$ cat config.mk
export PLATFORM = asap7
export DESIGN_NAME = scanline_irq_unit
export DESIGN_NICKNAME = d
export VERILOG_FILES = /design/src/rtl/scanline_irq_unit.sv
export SDC_FILE = /design/constraint.sdc
export NUM_CORES = 1
export LEC_CHECK = 0
export CAP_MARGIN = 0
export CORE_MARGIN = 1
export CORE_UTILIZATION = 55
export CORNER = BC
export DETAILED_ROUTE_END_ITERATION = 12
export DONT_BUFFER_PORTS = 1
export GPL_ROUTABILITY_DRIVEN = 1
export GPL_TIMING_DRIVEN = 0
export PLACE_DENSITY = 0.77
export SLEW_MARGIN = 15
export SYNTH_ARGS = -nofsm -noshare
export SYNTH_HDL_FRONTEND = slang
export SYNTH_SLANG_ARGS = --single-unit
$ cat constraint.sdc
# times in ps, capacitances in fF
create_clock -name m2 -period 310 [get_ports m2]
set_clock_uncertainty 5 [all_clocks]
set_input_delay 62 -clock m2 [delete_from_list [all_inputs] [get_ports m2]]
set_output_delay 62 -clock m2 [all_outputs]
set_load 1 [all_outputs]
$ cat src/rtl/scanline_irq_unit.sv
// MMC3-style scanline IRQ generator. It filters PPU A12 rising edges, counts them
// down against a CPU-programmed latch and drives the cartridge's active-low IRQ.
module scanline_irq_unit #(
    parameter int A12_LOW_MIN = 3,
    parameter bit ALT_IRQ     = 1'b0
) (
    input  logic        m2,
    input  logic        reset,
    input  logic        mapper_en,
    input  logic        romsel,
    input  logic        cpu_rw_in,
    input  logic [14:0] cpu_addr_in,
    input  logic [7:0]  cpu_data_in,
    input  logic        ppu_a12,
    output logic        irq,
    output logic        irq_pending,
    output logic [7:0]  irq_counter
);

    localparam logic [3:0] LOW_MIN = 4'(A12_LOW_MIN);

    // Register select within $C000-$FFFF, indexed by {A13, A0}.
    typedef enum logic [1:0] {
        REG_LATCH   = 2'b00,
        REG_RELOAD  = 2'b01,
        REG_DISABLE = 2'b10,
        REG_ENABLE  = 2'b11
    } irq_reg_e;

    logic [7:0] r_latch;
    logic [7:0] r_counter;
    logic       r_reload;
    logic       r_enabled;
    logic       r_pending;
    logic       r_irq_n;
    logic       r_sync1;
    logic       r_sync2;
    logic       r_a12_prev;
    logic [3:0] r_low_cnt;

    logic       w_wr;
    irq_reg_e   w_reg_sel;
    logic       w_clk_ev;
    logic       w_nz;
    logic [7:0] w_latch_nxt;
    logic [7:0] w_counter_nxt;
    logic       w_reload_nxt;
    logic       w_enabled_nxt;
    logic       w_pending_nxt;
    logic       w_unused_addr;

    // A12..A1 select other mapper registers and are not decoded here.
    assign w_unused_addr = ^cpu_addr_in[12:1];

    assign w_wr      = mapper_en & ~romsel & ~cpu_rw_in & cpu_addr_in[14];
    assign w_reg_sel = irq_reg_e'({cpu_addr_in[13], cpu_addr_in[0]});
    assign w_clk_ev  = r_sync2 & ~r_a12_prev & (r_low_cnt >= LOW_MIN);

    // The A12 event is resolved first from pre-edge state; CPU writes then
    // override it, so an ack or a $C001 always wins over a same-edge event.
    always_comb begin
        // NOTE: every signal driven here gets a default first, so no latch is inferred.
        w_latch_nxt   = r_latch;
        w_counter_nxt = r_counter;
        w_reload_nxt  = r_reload;
        w_enabled_nxt = r_enabled;
        w_pending_nxt = r_pending;
        w_nz          = 1'b0;

        if (w_clk_ev) begin
            if (r_counter == 8'd0 || r_reload) begin
                w_counter_nxt = r_latch;
                w_reload_nxt  = 1'b0;
            end else begin
                w_counter_nxt = r_counter - 8'd1;
            end
            w_nz = (w_counter_nxt == 8'd0) && (!ALT_IRQ || r_counter != 8'd0 || r_reload);
            if (w_nz && r_enabled) begin
                w_pending_nxt = 1'b1;
            end
        end

        if (w_wr) begin
            case (w_reg_sel)
                REG_LATCH:   w_latch_nxt = cpu_data_in;
                REG_RELOAD: begin
                    w_counter_nxt = 8'd0;
                    w_reload_nxt  = 1'b1;
                end
                REG_DISABLE: begin
                    w_enabled_nxt = 1'b0;
                    w_pending_nxt = 1'b0;
                end
                REG_ENABLE:  w_enabled_nxt = 1'b1;
                default:     w_enabled_nxt = r_enabled;
            endcase
        end

        if (!mapper_en) begin
            w_pending_nxt = 1'b0;
        end
    end

    // NOTE: sequential state uses non-blocking assignments so every register samples pre-edge values.
    always_ff @(posedge m2) begin
        if (reset) begin
            r_latch    <= '0;
            r_counter  <= '0;
            r_reload   <= 1'b0;
            r_enabled  <= 1'b0;
            r_pending  <= 1'b0;
            r_irq_n    <= 1'b1;
            r_sync1    <= 1'b0;
            r_sync2    <= 1'b0;
            r_a12_prev <= 1'b0;
            r_low_cnt  <= '0;
        end else begin
            r_latch    <= w_latch_nxt;
            r_counter  <= w_counter_nxt;
            r_reload   <= w_reload_nxt;
            r_enabled  <= w_enabled_nxt;
            r_pending  <= w_pending_nxt;
            r_irq_n    <= ~w_pending_nxt;
            r_sync1    <= ppu_a12;
            r_sync2    <= r_sync1;
            r_a12_prev <= r_sync2;
            if (r_sync2) begin
                r_low_cnt <= '0;
            end else if (r_low_cnt < LOW_MIN) begin
                r_low_cnt <= r_low_cnt + 4'd1;
            end
        end
    end

    assign irq         = r_irq_n;
    assign irq_pending = r_pending;
    assign irq_counter = r_counter;

endmodule

Word-level counts from Yosys, hierarchy flattened

Index checks and enable logic that the tools add are counted.

Word-level logic and storage cells: 50
Input port bits: 29
Output and inout port bits: 10
Flip-flop bits (word level): 27

Bitwise logic cells: 9
Magnitude comparators: 2
$add $sub $neg: 2
Equality and inequality tests: 3
Reductions and logical operators: 9
Multiplexer cells: 15

Operators with widths:

| cell                | number |
|---|---|
| $mux 8              | 5 |
| $logic_not 8->1     | 2 |
| $mux 1              | 9 |
| $sub 8x1->8 const B | 1 |
| $and 1x1->1         | 5 |
| $add 4x1->4 const B | 1 |
| $eq 2x2->1 const B  | 2 |
| $ge 4x2->1 const B  | 1 |
| $lt 4x2->1 const B  | 1 |
| $not 1->1           | 4 |
| $reduce_and 2->1    | 2 |
| $eq 2x1->1 const B  | 1 |
| $logic_not 2->1     | 1 |
| $pmux 1 s2          | 1 |
| $reduce_bool 2->1   | 1 |
| $reduce_or 2->1     | 1 |
| $logic_and 1x1->1   | 1 |
| $logic_or 1x1->1    | 1 |

Logic depth before layout (Yosys ltp)

Gate-level depths: netlist (run 1).

Depth after elaboration: 12
Gate-level depth with buffers: 8
Gate-level depth less buffers: 6

Worst setup path before layout (run 1)

OpenSTA, ideal clock, no wires.

Path kind: input port to flip-flop
Start point: in cpu_addr_in[14]
End point: reg r_latch[0]
Library setup time: 15.2 ps
Data required time: 289.8 ps
Arrival: 192.5 ps
Path slack: 97.3 ps
Stages: 7
Path through: INVx1 OR4x1 OR3x1 BUFx2 BUFx2 NAND2x1 OA211x2

Word-level cells in the longest chain between the ends: 2

Ends and longest elaborated chain:

| item                              | line | source |
|---|---|---|
| start, declared                   | 12   | `input logic [14:0] cpu_addr_in,` |
| $and 1x1->1                       | 55   | `assign w_wr = mapper_en & ~romsel & ~cpu_rw_in & cpu_addr_in[14];` |
| $reduce_and 2->1 (no source line) | --   |  |
| end signal, assigned              | 118  | `r_latch <= w_latch_nxt;` |
| end, declared                     | 30   | `logic [7:0] r_latch;` |

Every way passes these cells.
A chain may end at the register's enable or synchronous reset.

Worst setup path in the final report (run 1)

Start point: reg r_counter[2], in the netlist irq_counter[2]
End point: reg r_pending, in the netlist irq_pending

Word-level cells in the longest chain between the ends: 11

Ends and longest elaborated chain:

| item                                                                | line | source |
|---|---|---|
| start, declared                                                     | 31   | `logic [7:0] r_counter;` |
| start signal, assigned                                              | 119  | `r_counter <= w_counter_nxt;` |
| parallel branches: the longest is 2 deep, another holds $sub 8x1->8 | --   |  |
| $mux 8 *                                                            | 71   | `if (r_counter == 8'd0 \|\| r_reload) begin` |
| $mux 8 *                                                            | 70   | `if (w_clk_ev) begin` |
| $logic_not 8->1 *                                                   | 77   | `w_nz = (w_counter_nxt == 8'd0) && (!ALT_IRQ \|\| r_counter != 8'd0 \|\| r_reload);` |
| $logic_and 1x1->1 *                                                 | 78   | `if (w_nz && r_enabled) begin` |
| $mux 1 *                                                            | 78   |  |
| $mux 1 *                                                            | 70   |  |
| $mux 1                                                              | 84   | `case (w_reg_sel)` |
| $mux 1 *                                                            | 83   | `if (w_wr) begin` |
| $mux 1 *                                                            | 99   | `if (!mapper_en) begin` |
| end signal, assigned                                                | 122  | `r_pending <= w_pending_nxt;` |
| end, declared                                                       | 34   | `logic r_pending;` |

Mark *: on every way between the ends. The select of a mux whose other input is x is not followed.

==> results of run 1 <==
[cell type report]
| class | instances | area [um^2] |
|---|---|---|
| clock buffers | 4 | 0.452 |
| multi-input cells | 103 | 10.6 |
| flip-flops and latches | 27 | 7.87 |
| well taps | 44 | 1.28 |
| inverters | 19 | 0.831 |
| plain buffers | 8 | 0.802 |
| fillers | 197 | 13.8 |
[stage by stage]
stage          power, mW  hold WS (ps)  std cells  setup slack (ps)
4_1_cts            0.234          8.68        205              93.2
2_1_floorplan      0.160          27.4        157              97.3
3_3_place_gp       0.161          27.7        201              92.7
3_5_place_dp       0.161          28.0        201              91.4
6_report           0.232          9.40        205              92.6
5_1_grt            0.237          7.02        205              88.0
[power groups by stage]
stage,Clock (mW),Combinational (mW),Sequential (mW)
4_1_cts,0.0771,0.0205,0.136
3_3_place_gp,0,0.0201,0.141
3_5_place_dp,0,0.0204,0.141
2_1_floorplan,0,0.0189,0.141
6_report,0.0759,0.0204,0.136
5_1_grt,0.0796,0.0213,0.136
[synth_stat cells]
library cell / n / area [um^2]
AND2x2_ASAP7_75t_R: 6 / 0.525
AND3x1_ASAP7_75t_R: 8 / 0.700
AND4x1_ASAP7_75t_R: 1 / 0.102
AND4x2_ASAP7_75t_R: 2 / 0.233
AND5x1_ASAP7_75t_R: 1 / 0.117
AO21x1_ASAP7_75t_R: 9 / 0.787
AO21x2_ASAP7_75t_R: 1 / 0.102
AO22x1_ASAP7_75t_R: 1 / 0.131
AOI211x1_ASAP7_75t_R: 1 / 0.175
AOI21x1_ASAP7_75t_R: 4 / 0.467
BUFx2_ASAP7_75t_R: 5 / 0.365
BUFx6f_ASAP7_75t_R: 3 / 0.437
DFFHQNx1_ASAP7_75t_R: 27 / 7.87
INVx1_ASAP7_75t_R: 19 / 0.831
NAND2x1_ASAP7_75t_R: 22 / 1.92
NOR2x1_ASAP7_75t_R: 9 / 0.787
OA211x2_ASAP7_75t_R: 19 / 2.22
OA21x2_ASAP7_75t_R: 7 / 0.714
OAI21x1_ASAP7_75t_R: 2 / 0.233
OR3x1_ASAP7_75t_R: 2 / 0.175
OR4x1_ASAP7_75t_R: 1 / 0.102
OR5x1_ASAP7_75t_R: 1 / 0.117
XNOR2x2_ASAP7_75t_R: 6 / 0.962
[final timing paths]
path | slack, ps | startpoint | depth (start not counted) | endpoint
max | 93 | irq_counter[2] | 7 | irq_pending
min | 9 | reset | 1 | r_sync2
max reg2reg | 93 | irq_counter[2] | 7 | irq_pending
min reg2reg | 29 | r_sync1 | 1 | r_sync2
[cells by family (layout without fill, tap and decap cells)]
kind of cell,count (synthesis),in the layout
flops,27,27
simple gates,53,53
compound gates,44,44
xor+xnor,6,6
buf+inv,27,31
[worst reg2reg max path: stages (launching register included)]
cell and delay [ps]:
DFFHQNx1_ASAP7_75t_R 57, AND4x2_ASAP7_75t_R 37, AO21x1_ASAP7_75t_R 17, BUFx6f_ASAP7_75t_R 16, AND3x1_ASAP7_75t_R 20, OA211x2_ASAP7_75t_R 19
AND3x1_ASAP7_75t_R 23, AO21x2_ASAP7_75t_R 17
[routing by layer]
metal  part of all wire [%]  vias up
M1                        -      540
M3                       44       73
M2                       43      698
M6                        0        0
M5                      3.1        0
M7                        0        -
M4                       10       11
==> impl_summary.log, run 1 <==
INFO  metric outcome = finished clean
INFO  metric netSwitchingPower = 0.0525 mW
INFO  metric crit_family = simple AND/OR/NAND/NOR gates
INFO  metric drt_drc_violations_left = 0
INFO  metric max_cap_viol_count = 0
INFO  metric cts.path.max_buffers = 2
INFO  metric clock_share_of_power = 32.7%
INFO  metric synth_sequential_area_ratio = 39.2%
INFO  metric finish.net_count = 191
INFO  metric mostFrequentLayoutCells = DFFHQNx1_ASAP7_75t_R, NAND2x1_ASAP7_75t_R, INVx1_ASAP7_75t_R, OA211x2_ASAP7_75t_R
INFO  metric cts.hold.buffers_added = 0
INFO  metric hpwlAfterDp = 255 um
INFO  metric finalWorstPathRequiredPeriod = 217 ps
INFO  metric ys_seq_elements = 27
INFO  metric vias = 1,322
INFO  metric timing_hold_violations_final = 0
INFO  metric critical_path.slowest_cell = DFFHQNx1_ASAP7_75t_R
INFO  metric hp-class = input pin to flop
INFO  metric groute.layer.m4.usage = 2.77%
INFO  metric slew_headroom = 86.0%
INFO  metric globalRoute.totalOverflow = 0
INFO  metric drt-initial-drc-count = 46
INFO  metric timing.critical_path.from_type = flop
INFO  metric die_ar = 64.7 um^2
INFO  metric wl_m2 = 139 um
INFO  metric post_synth_and_or_nand_nor_area_fraction = 23.8%
INFO  metric placeableCoreArea = 35.6 um^2
INFO  metric grt_use_m2 = 15.4%
INFO  metric cts.reportedPaths.clkPinSlew = 34 ps
INFO  metric power.sequential.fraction = 58.5%
INFO  metric final-max-slew-violation-count = 0
INFO  metric dieWidth = 8.04 um
INFO  metric initial_utilization = 56.4%
INFO  metric cts_made_buffers = 3
INFO  metric global_route_usage_over_all_layers = 6.55%
INFO  metric timing_worst_slew_pin_value = 44.9 ps
INFO  metric cts_setup_buffers = 0
INFO  metric core_occupancy_in_the_finished_layout = 61.3%
INFO  metric drt_wl_total = 326 um
INFO  metric worst_skew_pair.late_latency = 38 ps
INFO  metric tritoncts = done
INFO  metric crit_path_end_kind = flop
INFO  metric p_sw_share = 22.6%
INFO  metric port-buffer-count = 0
INFO  metric final.setup.tns = 0 ps
INFO  metric power.combinational.fraction = 8.8%
INFO  metric postSynthCellCount = 157
INFO  metric drt-vias-per-instance = 6.45
INFO  metric m4RoutedLength = 33 um
INFO  metric timing.critical_path.fanout_max = 10
INFO  metric p_int = 0.180 mW
INFO  metric clk_root_buffer_cell = BUFx2_ASAP7_75t_R
INFO  metric cell_rows = 22
INFO  metric placed_cell_area = 21.4 um^2
INFO  metric wire_per_inst = 1.59 um
INFO  metric synth-compound-area-share = 24.0%
INFO  metric timing.critical_path.buf_inv = 1
INFO  metric wl_m3 = 142 um
INFO  metric number_of_different_library_cells_in_the_post_synthesis_netlist = 23
INFO  metric clock.fmax = 4.60 GHz
INFO  metric rsz0062_at_grt = no
INFO  metric crit_path_max_incr_delay = 57 ps
INFO  metric worstPathCellList = AND4x2 > AO21x1 > BUFx6f > AND3x1 > OA211x2 > AND3x1 > AO21x2
INFO  metric cts_resized = 0
INFO  metric period_share = 70.1%
INFO  metric global_route_wire_length_before_repair = 555 um
INFO  metric synth_comb_area_leader = compound AO/OA/AOI/OAI gates
INFO  metric syn-num-nets = 186
INFO  metric htree_levels = 1
INFO  metric final_design_area_no_fill = 21.8 um^2
INFO  metric synthAdderAreaFrac = 0%
INFO  metric drt_pass1_iterations = 2
INFO  metric globalRoutem3Util = 11.8%
INFO  metric grt_start_max_net_pins = 16
INFO  metric xor_xnor_cell_area_share_of_the_yosys_netlist = 4.79%
INFO  metric criticalPathCategory = flop to flop
INFO  metric timing.critical_path.mode_cell = AND3x1_ASAP7_75t_R
INFO  metric vdd.ir_drop.worst = 0.00308 V
INFO  metric globalRoute.busiestLayer = M2
INFO  metric cp_data_arrival_time = 243 ps
INFO  metric syn_avg_cell_area = 0.128 um^2
INFO  metric dieHeight = 8.04 um
INFO  metric critPathRequiredTime = 336 ps
INFO  metric grt_pass1_vias = 1,251
INFO  metric report.final.setup_viol = 0
INFO  metric mappedNetlistArea = 20.1 um^2
INFO  metric pwr_density_cell = 10,700 nW/um^2
INFO  metric gp_congestion = 0.525
INFO  metric mostFrequentLayoutCell = DFFHQNx1_ASAP7_75t_R
INFO  metric antenna_left = 0
INFO  metric clock_sinks = 27
INFO  metric final_layout_size_suffix_gt1_share = 32.9%
INFO  metric area_growth = 8.64%
INFO  metric ioPinCount = 39
INFO  metric synth.yosys.warnings = 1
INFO  metric num_antenna_cells = 0
INFO  metric power.leakage = 14.6 nW
(Power assumes the default switching activity.)
==> run 2, diff against run 1 <==
Clock period 310 ps to 220 ps, I/O delays scaled along.
==> run 2 against run 1 <==
  * Non-clock buffer count rose by 4
  * Cell area rose by 1.5%
  * Sequential share of layout area fell by 0.48 points
  * Via count rose by 0.91%
  * Sequential power rose by 41%
  * Critical path depth did not move
==> impl_summary.log, run 2 (same netlist as run 1, synthesis figures left out) <==
INFO  metric p_total = 0.329 mW (was 0.232 mW)
INFO  metric hpwlAfterDp = 255 um (unchanged)
INFO  metric drt_pass1_iterations = 2 (unchanged)
INFO  metric final_design_area_no_fill = 22.1 um^2 (was 21.8 um^2)
INFO  metric clk_root_buffer_cell = BUFx2_ASAP7_75t_R (unchanged)
INFO  metric global_route_usage_over_all_layers = 6.58% (was 6.55%)
INFO  metric global_route_wire_length_before_repair = 559 um (was 555 um)
INFO  metric gp_congestion = 0.525 (unchanged)
INFO  metric finish.net_count = 195 (was 191)
INFO  metric cp_data_arrival_time = 240 ps (was 243 ps)
INFO  metric outcome = finished clean (unchanged)
INFO  metric final.setup.tns = 0 ps (unchanged)
INFO  metric power.leakage = 15.0 nW (was 14.6 nW)
INFO  metric globalRoute.totalOverflow = 0 (unchanged)
INFO  metric num_antenna_cells = 0 (unchanged)
INFO  metric final_layout_size_suffix_gt1_share = 35.2% (was 32.9%)
INFO  metric dieHeight = 8.04 um (unchanged)
INFO  metric timing.critical_path.from_type = flop (unchanged)
INFO  metric timing_worst_slew_pin_value = 44.6 ps (was 44.9 ps)
INFO  metric drt_drc_violations_left = 0 (unchanged)
INFO  metric slew_headroom = 86.1% (was 86.0%)
INFO  metric timing.critical_path.fanout_max = 10 (unchanged)
INFO  metric crit_path_end_kind = flop (unchanged)
INFO  metric max_cap_viol_count = 0 (unchanged)
INFO  metric pwr_density_cell = 14,900 nW/um^2 (was 10,700 nW/um^2)
INFO  metric criticalPathCategory = flop to flop (unchanged)
INFO  metric ioPinCount = 39 (unchanged)
INFO  metric drt_wl_total = 329 um (was 326 um)
INFO  metric period_share = 97.6% (was 70.1%)
INFO  metric htree_levels = 1 (unchanged)
INFO  metric grt_start_max_net_pins = 16 (unchanged)
INFO  metric dieWidth = 8.04 um (unchanged)
INFO  metric area_growth = 10.3% (was 8.64%)
INFO  metric mostFrequentLayoutCells = DFFHQNx1_ASAP7_75t_R, NAND2x1_ASAP7_75t_R, INVx1_ASAP7_75t_R, OA211x2_ASAP7_75t_R, BUFx2_ASAP7_75t_R (was DFFHQNx1_ASAP7_75t_R, NAND2x1_ASAP7_75t_R, INVx1_ASAP7_75t_R, OA211x2_ASAP7_75t_R)
INFO  metric clock_sinks = 27 (unchanged)
INFO  metric cts_made_buffers = 3 (unchanged)
INFO  metric vias = 1,334 (was 1,322)
INFO  metric cts.path.max_buffers = 2 (unchanged)
INFO  metric timing_hold_violations_final = 0 (unchanged)
INFO  metric hp-class = input pin to flop (unchanged)
INFO  metric grt_pass1_vias = 1,261 (was 1,251)
INFO  metric placeableCoreArea = 35.6 um^2 (unchanged)
INFO  metric drt-vias-per-instance = 6.38 (was 6.45)
INFO  metric mostFrequentLayoutCell = DFFHQNx1_ASAP7_75t_R (unchanged)
INFO  metric vdd.ir_drop.worst = 0.00448 V (was 0.00308 V)
INFO  metric final-max-slew-violation-count = 0 (unchanged)
INFO  metric initial_utilization = 56.4% (unchanged)
INFO  metric worst_skew_pair.late_latency = 38 ps (about the same)
INFO  metric report.final.setup_viol = 0 (unchanged)
INFO  metric placed_cell_area = 21.4 um^2 (unchanged)
INFO  metric cts.reportedPaths.clkPinSlew = 34 ps (about the same)
INFO  metric tritoncts = done (unchanged)
INFO  metric rsz0062_at_grt = no (unchanged)
INFO  metric critPathRequiredTime = 246 ps (was 336 ps)
INFO  metric clock.fmax = 4.66 GHz (was 4.60 GHz)
INFO  metric port-buffer-count = 0 (unchanged)
INFO  metric finalWorstPathRequiredPeriod = 215 ps (was 217 ps)
INFO  metric drt-initial-drc-count = 64 (was 46)
INFO  metric cell_rows = 22 (unchanged)
INFO  metric die_ar = 64.7 um^2 (unchanged)
INFO  metric wire_per_inst = 1.57 um (was 1.59 um)
INFO  metric antenna_left = 0 (unchanged)
[run 2: cell types whose count changed in the layout (fill, tap and decap cells not counted), sizes merged]
cell	delta
BUF	+4
[run 2: worst max-delay path, stage by stage, from the launching register on]
cell and delay, ps:
DFFHQNx1_ASAP7_75t_R 57, AND4x2_ASAP7_75t_R 33, AO21x1_ASAP7_75t_R 17, BUFx6f_ASAP7_75t_R 16
AND3x1_ASAP7_75t_R 19, OA211x2_ASAP7_75t_R 19, AND3x1_ASAP7_75t_R 23, AO21x2_ASAP7_75t_R 16
[run 2: final timing paths]
kind,from,endpoint,slack (ps),depth (start not counted)
worst max-delay path,irq_counter[5],irq_pending,5,7
worst min-delay path,reset,r_a12_prev,5,2
worst max register to register,irq_counter[5],irq_pending,5,7
worst min register to register,r_sync1,r_sync2,29,1
[run 2: where the power goes]
group / internal (mW) / leakage, nW / switching, mW
logic: 0.0163 / 10.2 / 0.0141
registers: 0.188 / 4.44 / 0.00340
clock network: 0.0499 / 0.359 / 0.0575
total: 0.254 / 15.0 / 0.0750
[run 2: per-layer routing]
| metal | wire, um | track usage [%] |
|---|---|---|
| M4 | 30 | 2.71 |
| M7 | 0 | 0 |
| M5 | 10 | 2.25 |
| M3 | 145 | 12.0 |
| M6 | 0 | 0 |
| M2 | 142 | 15.4 |
[run 2: metrics by stage]
stage	cells	hold slack [ps]	util (%)	setup WS (ps)
4_1_cts	207	4.11	61.7	3.22
3_5_place_dp	201	28.0	60.0	3.58
3_3_place_gp	201	27.7	60.0	4.81
5_1_grt	209	2.98	62.2	0.545
2_1_floorplan	157	27.4	-	14.2
6_report	209	4.81	62.2	5.23
[run 2: what timing repair did]
item | in CTS | in global routing
setup buffers | 0 | 2
hold buffers | 2 | 0
setup endpoints to repair | 0 | 1
resized for setup | 0 | 1
hold endpoints to repair | 3 | 0
[run 2: layout make-up]
type                       instances  area [um^2]
tap                               44         1.28
fill                             200         13.5
sequential                        27         7.89
clock buffer                       4        0.452
inverter                          19        0.831
buffer                             8        0.802
multi-input combinational        103         10.6
timing repair buffer               4        0.321
==> run 3, diff against run 2 <==
Settings changed: CELL_PAD_IN_SITES_DETAIL_PLACEMENT set to 1, CELL_PAD_IN_SITES_GLOBAL_PLACEMENT set to 1, CORE_ASPECT_RATIO set to 1.75, CORE_UTILIZATION 55 to 47, PLACE_DENSITY 0.77 to 0.83.
==> run 3 against run 2 <==
  * Global-route usage about the same
  * Die area increased by 14%
  * Flip-flop and latch count is the same
  * Highest routed layer unchanged
  * Register-to-register slack gained 3 ps
  * Largest cell class unchanged
  * Hold slack got worse by 0.73 ps
  * Sequential share of layout area down 0.34 points
  * Cell area up 0.79%
  * Setup slack gained 2.8 ps
  * Sequential power about the same
==> impl_summary.log, run 3 (same netlist as run 1, synthesis figures left out) <==
INFO  metric p_sw_share = 24.6% (was 22.8%)
INFO  metric topRoutingLayerUsed = M5 (unchanged)
INFO  metric hold-worst-slack = 4.08 ps (was 4.81 ps)
INFO  metric wire_per_inst = 1.72 um (was 1.57 um)
INFO  metric p_total = 0.303 mW (was 0.329 mW)
INFO  metric ioPinCount = 39 (unchanged)
INFO  metric timing.reg2reg.setup_slack = 8 ps (was 5 ps)
INFO  metric crit_path_end_kind = flop (unchanged)
INFO  metric cts_made_buffers = 3 (unchanged)
INFO  metric regArea = 7.87 um^2 (was 7.89 um^2)
INFO  metric cell_rows = 31 (was 22)
INFO  metric report.final.setup_viol = 0 (unchanged)
INFO  metric final-max-slew-violation-count = 0 (unchanged)
INFO  metric power.combinational.fraction = 9.9% (was 9.2%)
INFO  metric outcome = finished clean (unchanged)
INFO  metric critPathRequiredTime = 246 ps (about the same)
INFO  metric power.leakage = 14.5 nW (was 15.0 nW)
INFO  metric m4RoutedLength = 29 um (was 30 um)
INFO  metric period_share = 96.3% (was 97.6%)
INFO  metric timing.critical_path.fanout_max = 10 (unchanged)
INFO  metric finish.net_count = 193 (was 195)
INFO  metric global_route_usage_over_all_layers = 6.55% (was 6.58%)
INFO  metric criticalPathCategory = flop to flop (unchanged)
INFO  metric tritoncts = done (unchanged)
INFO  metric dieWidth = 6.94 um (was 8.04 um)
INFO  metric die_ar = 73.9 um^2 (was 64.7 um^2)
INFO  metric clock.fmax = 4.72 GHz (was 4.66 GHz)
INFO  metric mostFrequentLayoutCells = DFFHQNx1_ASAP7_75t_R, NAND2x1_ASAP7_75t_R, INVx1_ASAP7_75t_R, OA211x2_ASAP7_75t_R, BUFx2_ASAP7_75t_R (unchanged)
INFO  metric initial_utilization = 48.8% (was 56.4%)
INFO  metric placed_cell_area = 21.9 um^2 (was 21.4 um^2)
INFO  metric max_cap_viol_count = 0 (unchanged)
INFO  metric fillerInstances = 307 (was 200)
INFO  metric wl_m3 = 210 um (was 145 um)
INFO  metric hpwlAfterDp = 309 um (was 255 um)
INFO  metric p_int = 0.229 mW (was 0.254 mW)
INFO  metric dieHeight = 10.6 um (was 8.04 um)
INFO  metric rsz0062_at_grt = no (unchanged)
INFO  metric final_design_area_no_fill = 22.3 um^2 (was 22.1 um^2)
INFO  metric globalRoute.totalOverflow = 0 (unchanged)
INFO  metric drt_wl_total = 386 um (was 329 um)
INFO  metric mostFrequentLayoutCell = DFFHQNx1_ASAP7_75t_R (unchanged)
INFO  metric cts.path.max_buffers = 2 (unchanged)
INFO  metric holdPathStages = 2 (unchanged)
INFO  metric placeableCoreArea = 41.1 um^2 (was 35.6 um^2)
INFO  metric clk_root_buffer_cell = BUFx2_ASAP7_75t_R (unchanged)
INFO  metric drt_pass1_iterations = 2 (unchanged)
INFO  metric worst_r2r_endpoint = irq_pending (unchanged)
INFO  metric gp_congestion = 0.514 (was 0.525)
INFO  metric slew_headroom = 85.8% (was 86.1%)
INFO  metric cts.reportedPaths.clkPinSlew = 34 ps (about the same)
INFO  metric detailedPlace.worstSlack = 6.32 ps (was 3.58 ps)
INFO  metric cp_data_arrival_time = 238 ps (was 240 ps)
INFO  metric area_growth = 11.2% (was 10.3%)
INFO  metric netSwitchingPower = 0.0744 mW (was 0.0750 mW)
INFO  metric antenna_left = 0 (unchanged)
INFO  metric timing_hold_violations_final = 0 (unchanged)
INFO  metric drt-initial-drc-count = 26 (was 64)
INFO  metric clock_share_of_power = 26.8% (was 32.6%)
INFO  metric timing.critical_path.buf_inv = 1 (unchanged)
INFO  metric grt_pass1_vias = 1,363 (was 1,261)
INFO  metric final_layout_size_suffix_gt1_share = 33.7% (was 35.2%)
INFO  metric pwr_density_cell = 13,600 nW/um^2 (was 14,900 nW/um^2)
INFO  metric reg2reg_depth = 7 (unchanged)
INFO  metric port-buffer-count = 0 (unchanged)
INFO  metric hp-class = input pin to flop (unchanged)
INFO  metric multi_input_area = 10.6 um^2 (unchanged)
INFO  metric worstReg2RegStart = irq_counter[5] (unchanged)
INFO  metric power.sequential.fraction = 63.3% (was 58.2%)
INFO  metric num_antenna_cells = 0 (unchanged)
INFO  metric finalWorstPathRequiredPeriod = 212 ps (was 215 ps)
INFO  metric worstPathCellList = AND4x2 > AO21x1 > BUFx6f > AND3x1 > OA211x2 > AND3x1 > AO21x2 (unchanged)
INFO  metric vias = 1,339 (was 1,334)
INFO  metric setup_ws = 8.07 ps (was 5.23 ps)
INFO  metric timing.critical_path.from_type = flop (unchanged)
INFO  metric vdd.ir_drop.worst = 0.00477 V (was 0.00448 V)
INFO  metric final.setup.tns = 0 ps (unchanged)
INFO  metric htree_levels = 1 (unchanged)
INFO  metric critical_path.slowest_cell = DFFHQNx1_ASAP7_75t_R (unchanged)
INFO  metric worst_skew_pair.late_latency = 40 ps (was 38 ps)
INFO  metric min_delay_worst_endpoint = r_a12_prev (unchanged)
INFO  metric timing_worst_slew_pin_value = 45.3 ps (was 44.6 ps)
INFO  metric wl_m2 = 124 um (was 142 um)
INFO  metric crit_path_max_incr_delay = 57 ps (about the same)
INFO  metric timing.critical_path.mode_cell = AND3x1_ASAP7_75t_R (unchanged)
INFO  metric global_route_wire_length_before_repair = 613 um (was 559 um)
INFO  metric cts_resized = 0 (unchanged)
INFO  metric drt_drc_violations_left = 0 (unchanged)
INFO  metric clock_sinks = 27 (unchanged)
INFO  metric holdCritStartpoint = reset (unchanged)
INFO  metric grt_start_max_net_pins = 15 (was 16)
INFO  metric crit_family = simple AND/OR/NAND/NOR gates (unchanged)
INFO  metric drt-vias-per-instance = 5.95 (was 6.38)
==> run 3: cell type report <==
type	count	share of cell area [%]
Sequential cell	27	35.3
Clock buffer	4	1.31
Timing Repair Buffer	2	0.653
Buffer	8	3.59
Inverter	19	3.72
Multi-Input combinational cell	103	47.4
Tap cell	62	8.10
==> run 3: repair_timing <==
item                      4_1_cts  5_1_grt
hold buffers                    2        0
hold endpoints to repair        3        0
setup buffers                   0        0
==> run 3: power groups by stage <==
| stage | sequential [mW] | clock, mW | combinational [mW] |
|---|---|---|---|
| 5_1_grt | 0.192 | 0.0866 | 0.0313 |
| 6_report | 0.192 | 0.0813 | 0.0300 |
| 4_1_cts | 0.192 | 0.0813 | 0.0302 |
| 2_1_floorplan | 0.198 | 0 | 0.0266 |
| 3_5_place_dp | 0.199 | 0 | 0.0291 |
| 3_3_place_gp | 0.199 | 0 | 0.0285 |
==> run 3: worst reg2reg max path: stages (launching register included) <==
cell and delay, ps:
DFFHQNx1_ASAP7_75t_R 57, AND4x2_ASAP7_75t_R 34, AO21x1_ASAP7_75t_R 17, BUFx6f_ASAP7_75t_R 16, AND3x1_ASAP7_75t_R 19, OA211x2_ASAP7_75t_R 19, AND3x1_ASAP7_75t_R 22, AO21x2_ASAP7_75t_R 16
==> run 3: metrics by stage <==
stage,util [%],std cells
finish,54.3,225
CTS,54.3,225
detailed placement,53.2,219
floorplan,-,157
global placement,53.2,219
global route,54.3,225
==> run 3: routing by layer <==
layer	up-vias	track usage (%)
M7	-	0
M6	0	0
M5	0	3.16
M4	19	2.32
M3	63	15.5
M2	713	10.5
M1	544	-
==> run 3: worst max-delay path by stage <==
stage                               from          end  slack [ps]  cells after the start
after CTS                 irq_counter[5]  irq_pending           8                      7
after global routing      irq_counter[5]  irq_pending           2                      7
after floorplan           irq_counter[1]  irq_pending          14                      8
after global placement    irq_counter[2]  irq_pending           9                      7
final                     irq_counter[5]  irq_pending           8                      7
after detailed placement  irq_counter[2]  irq_pending           6                      7
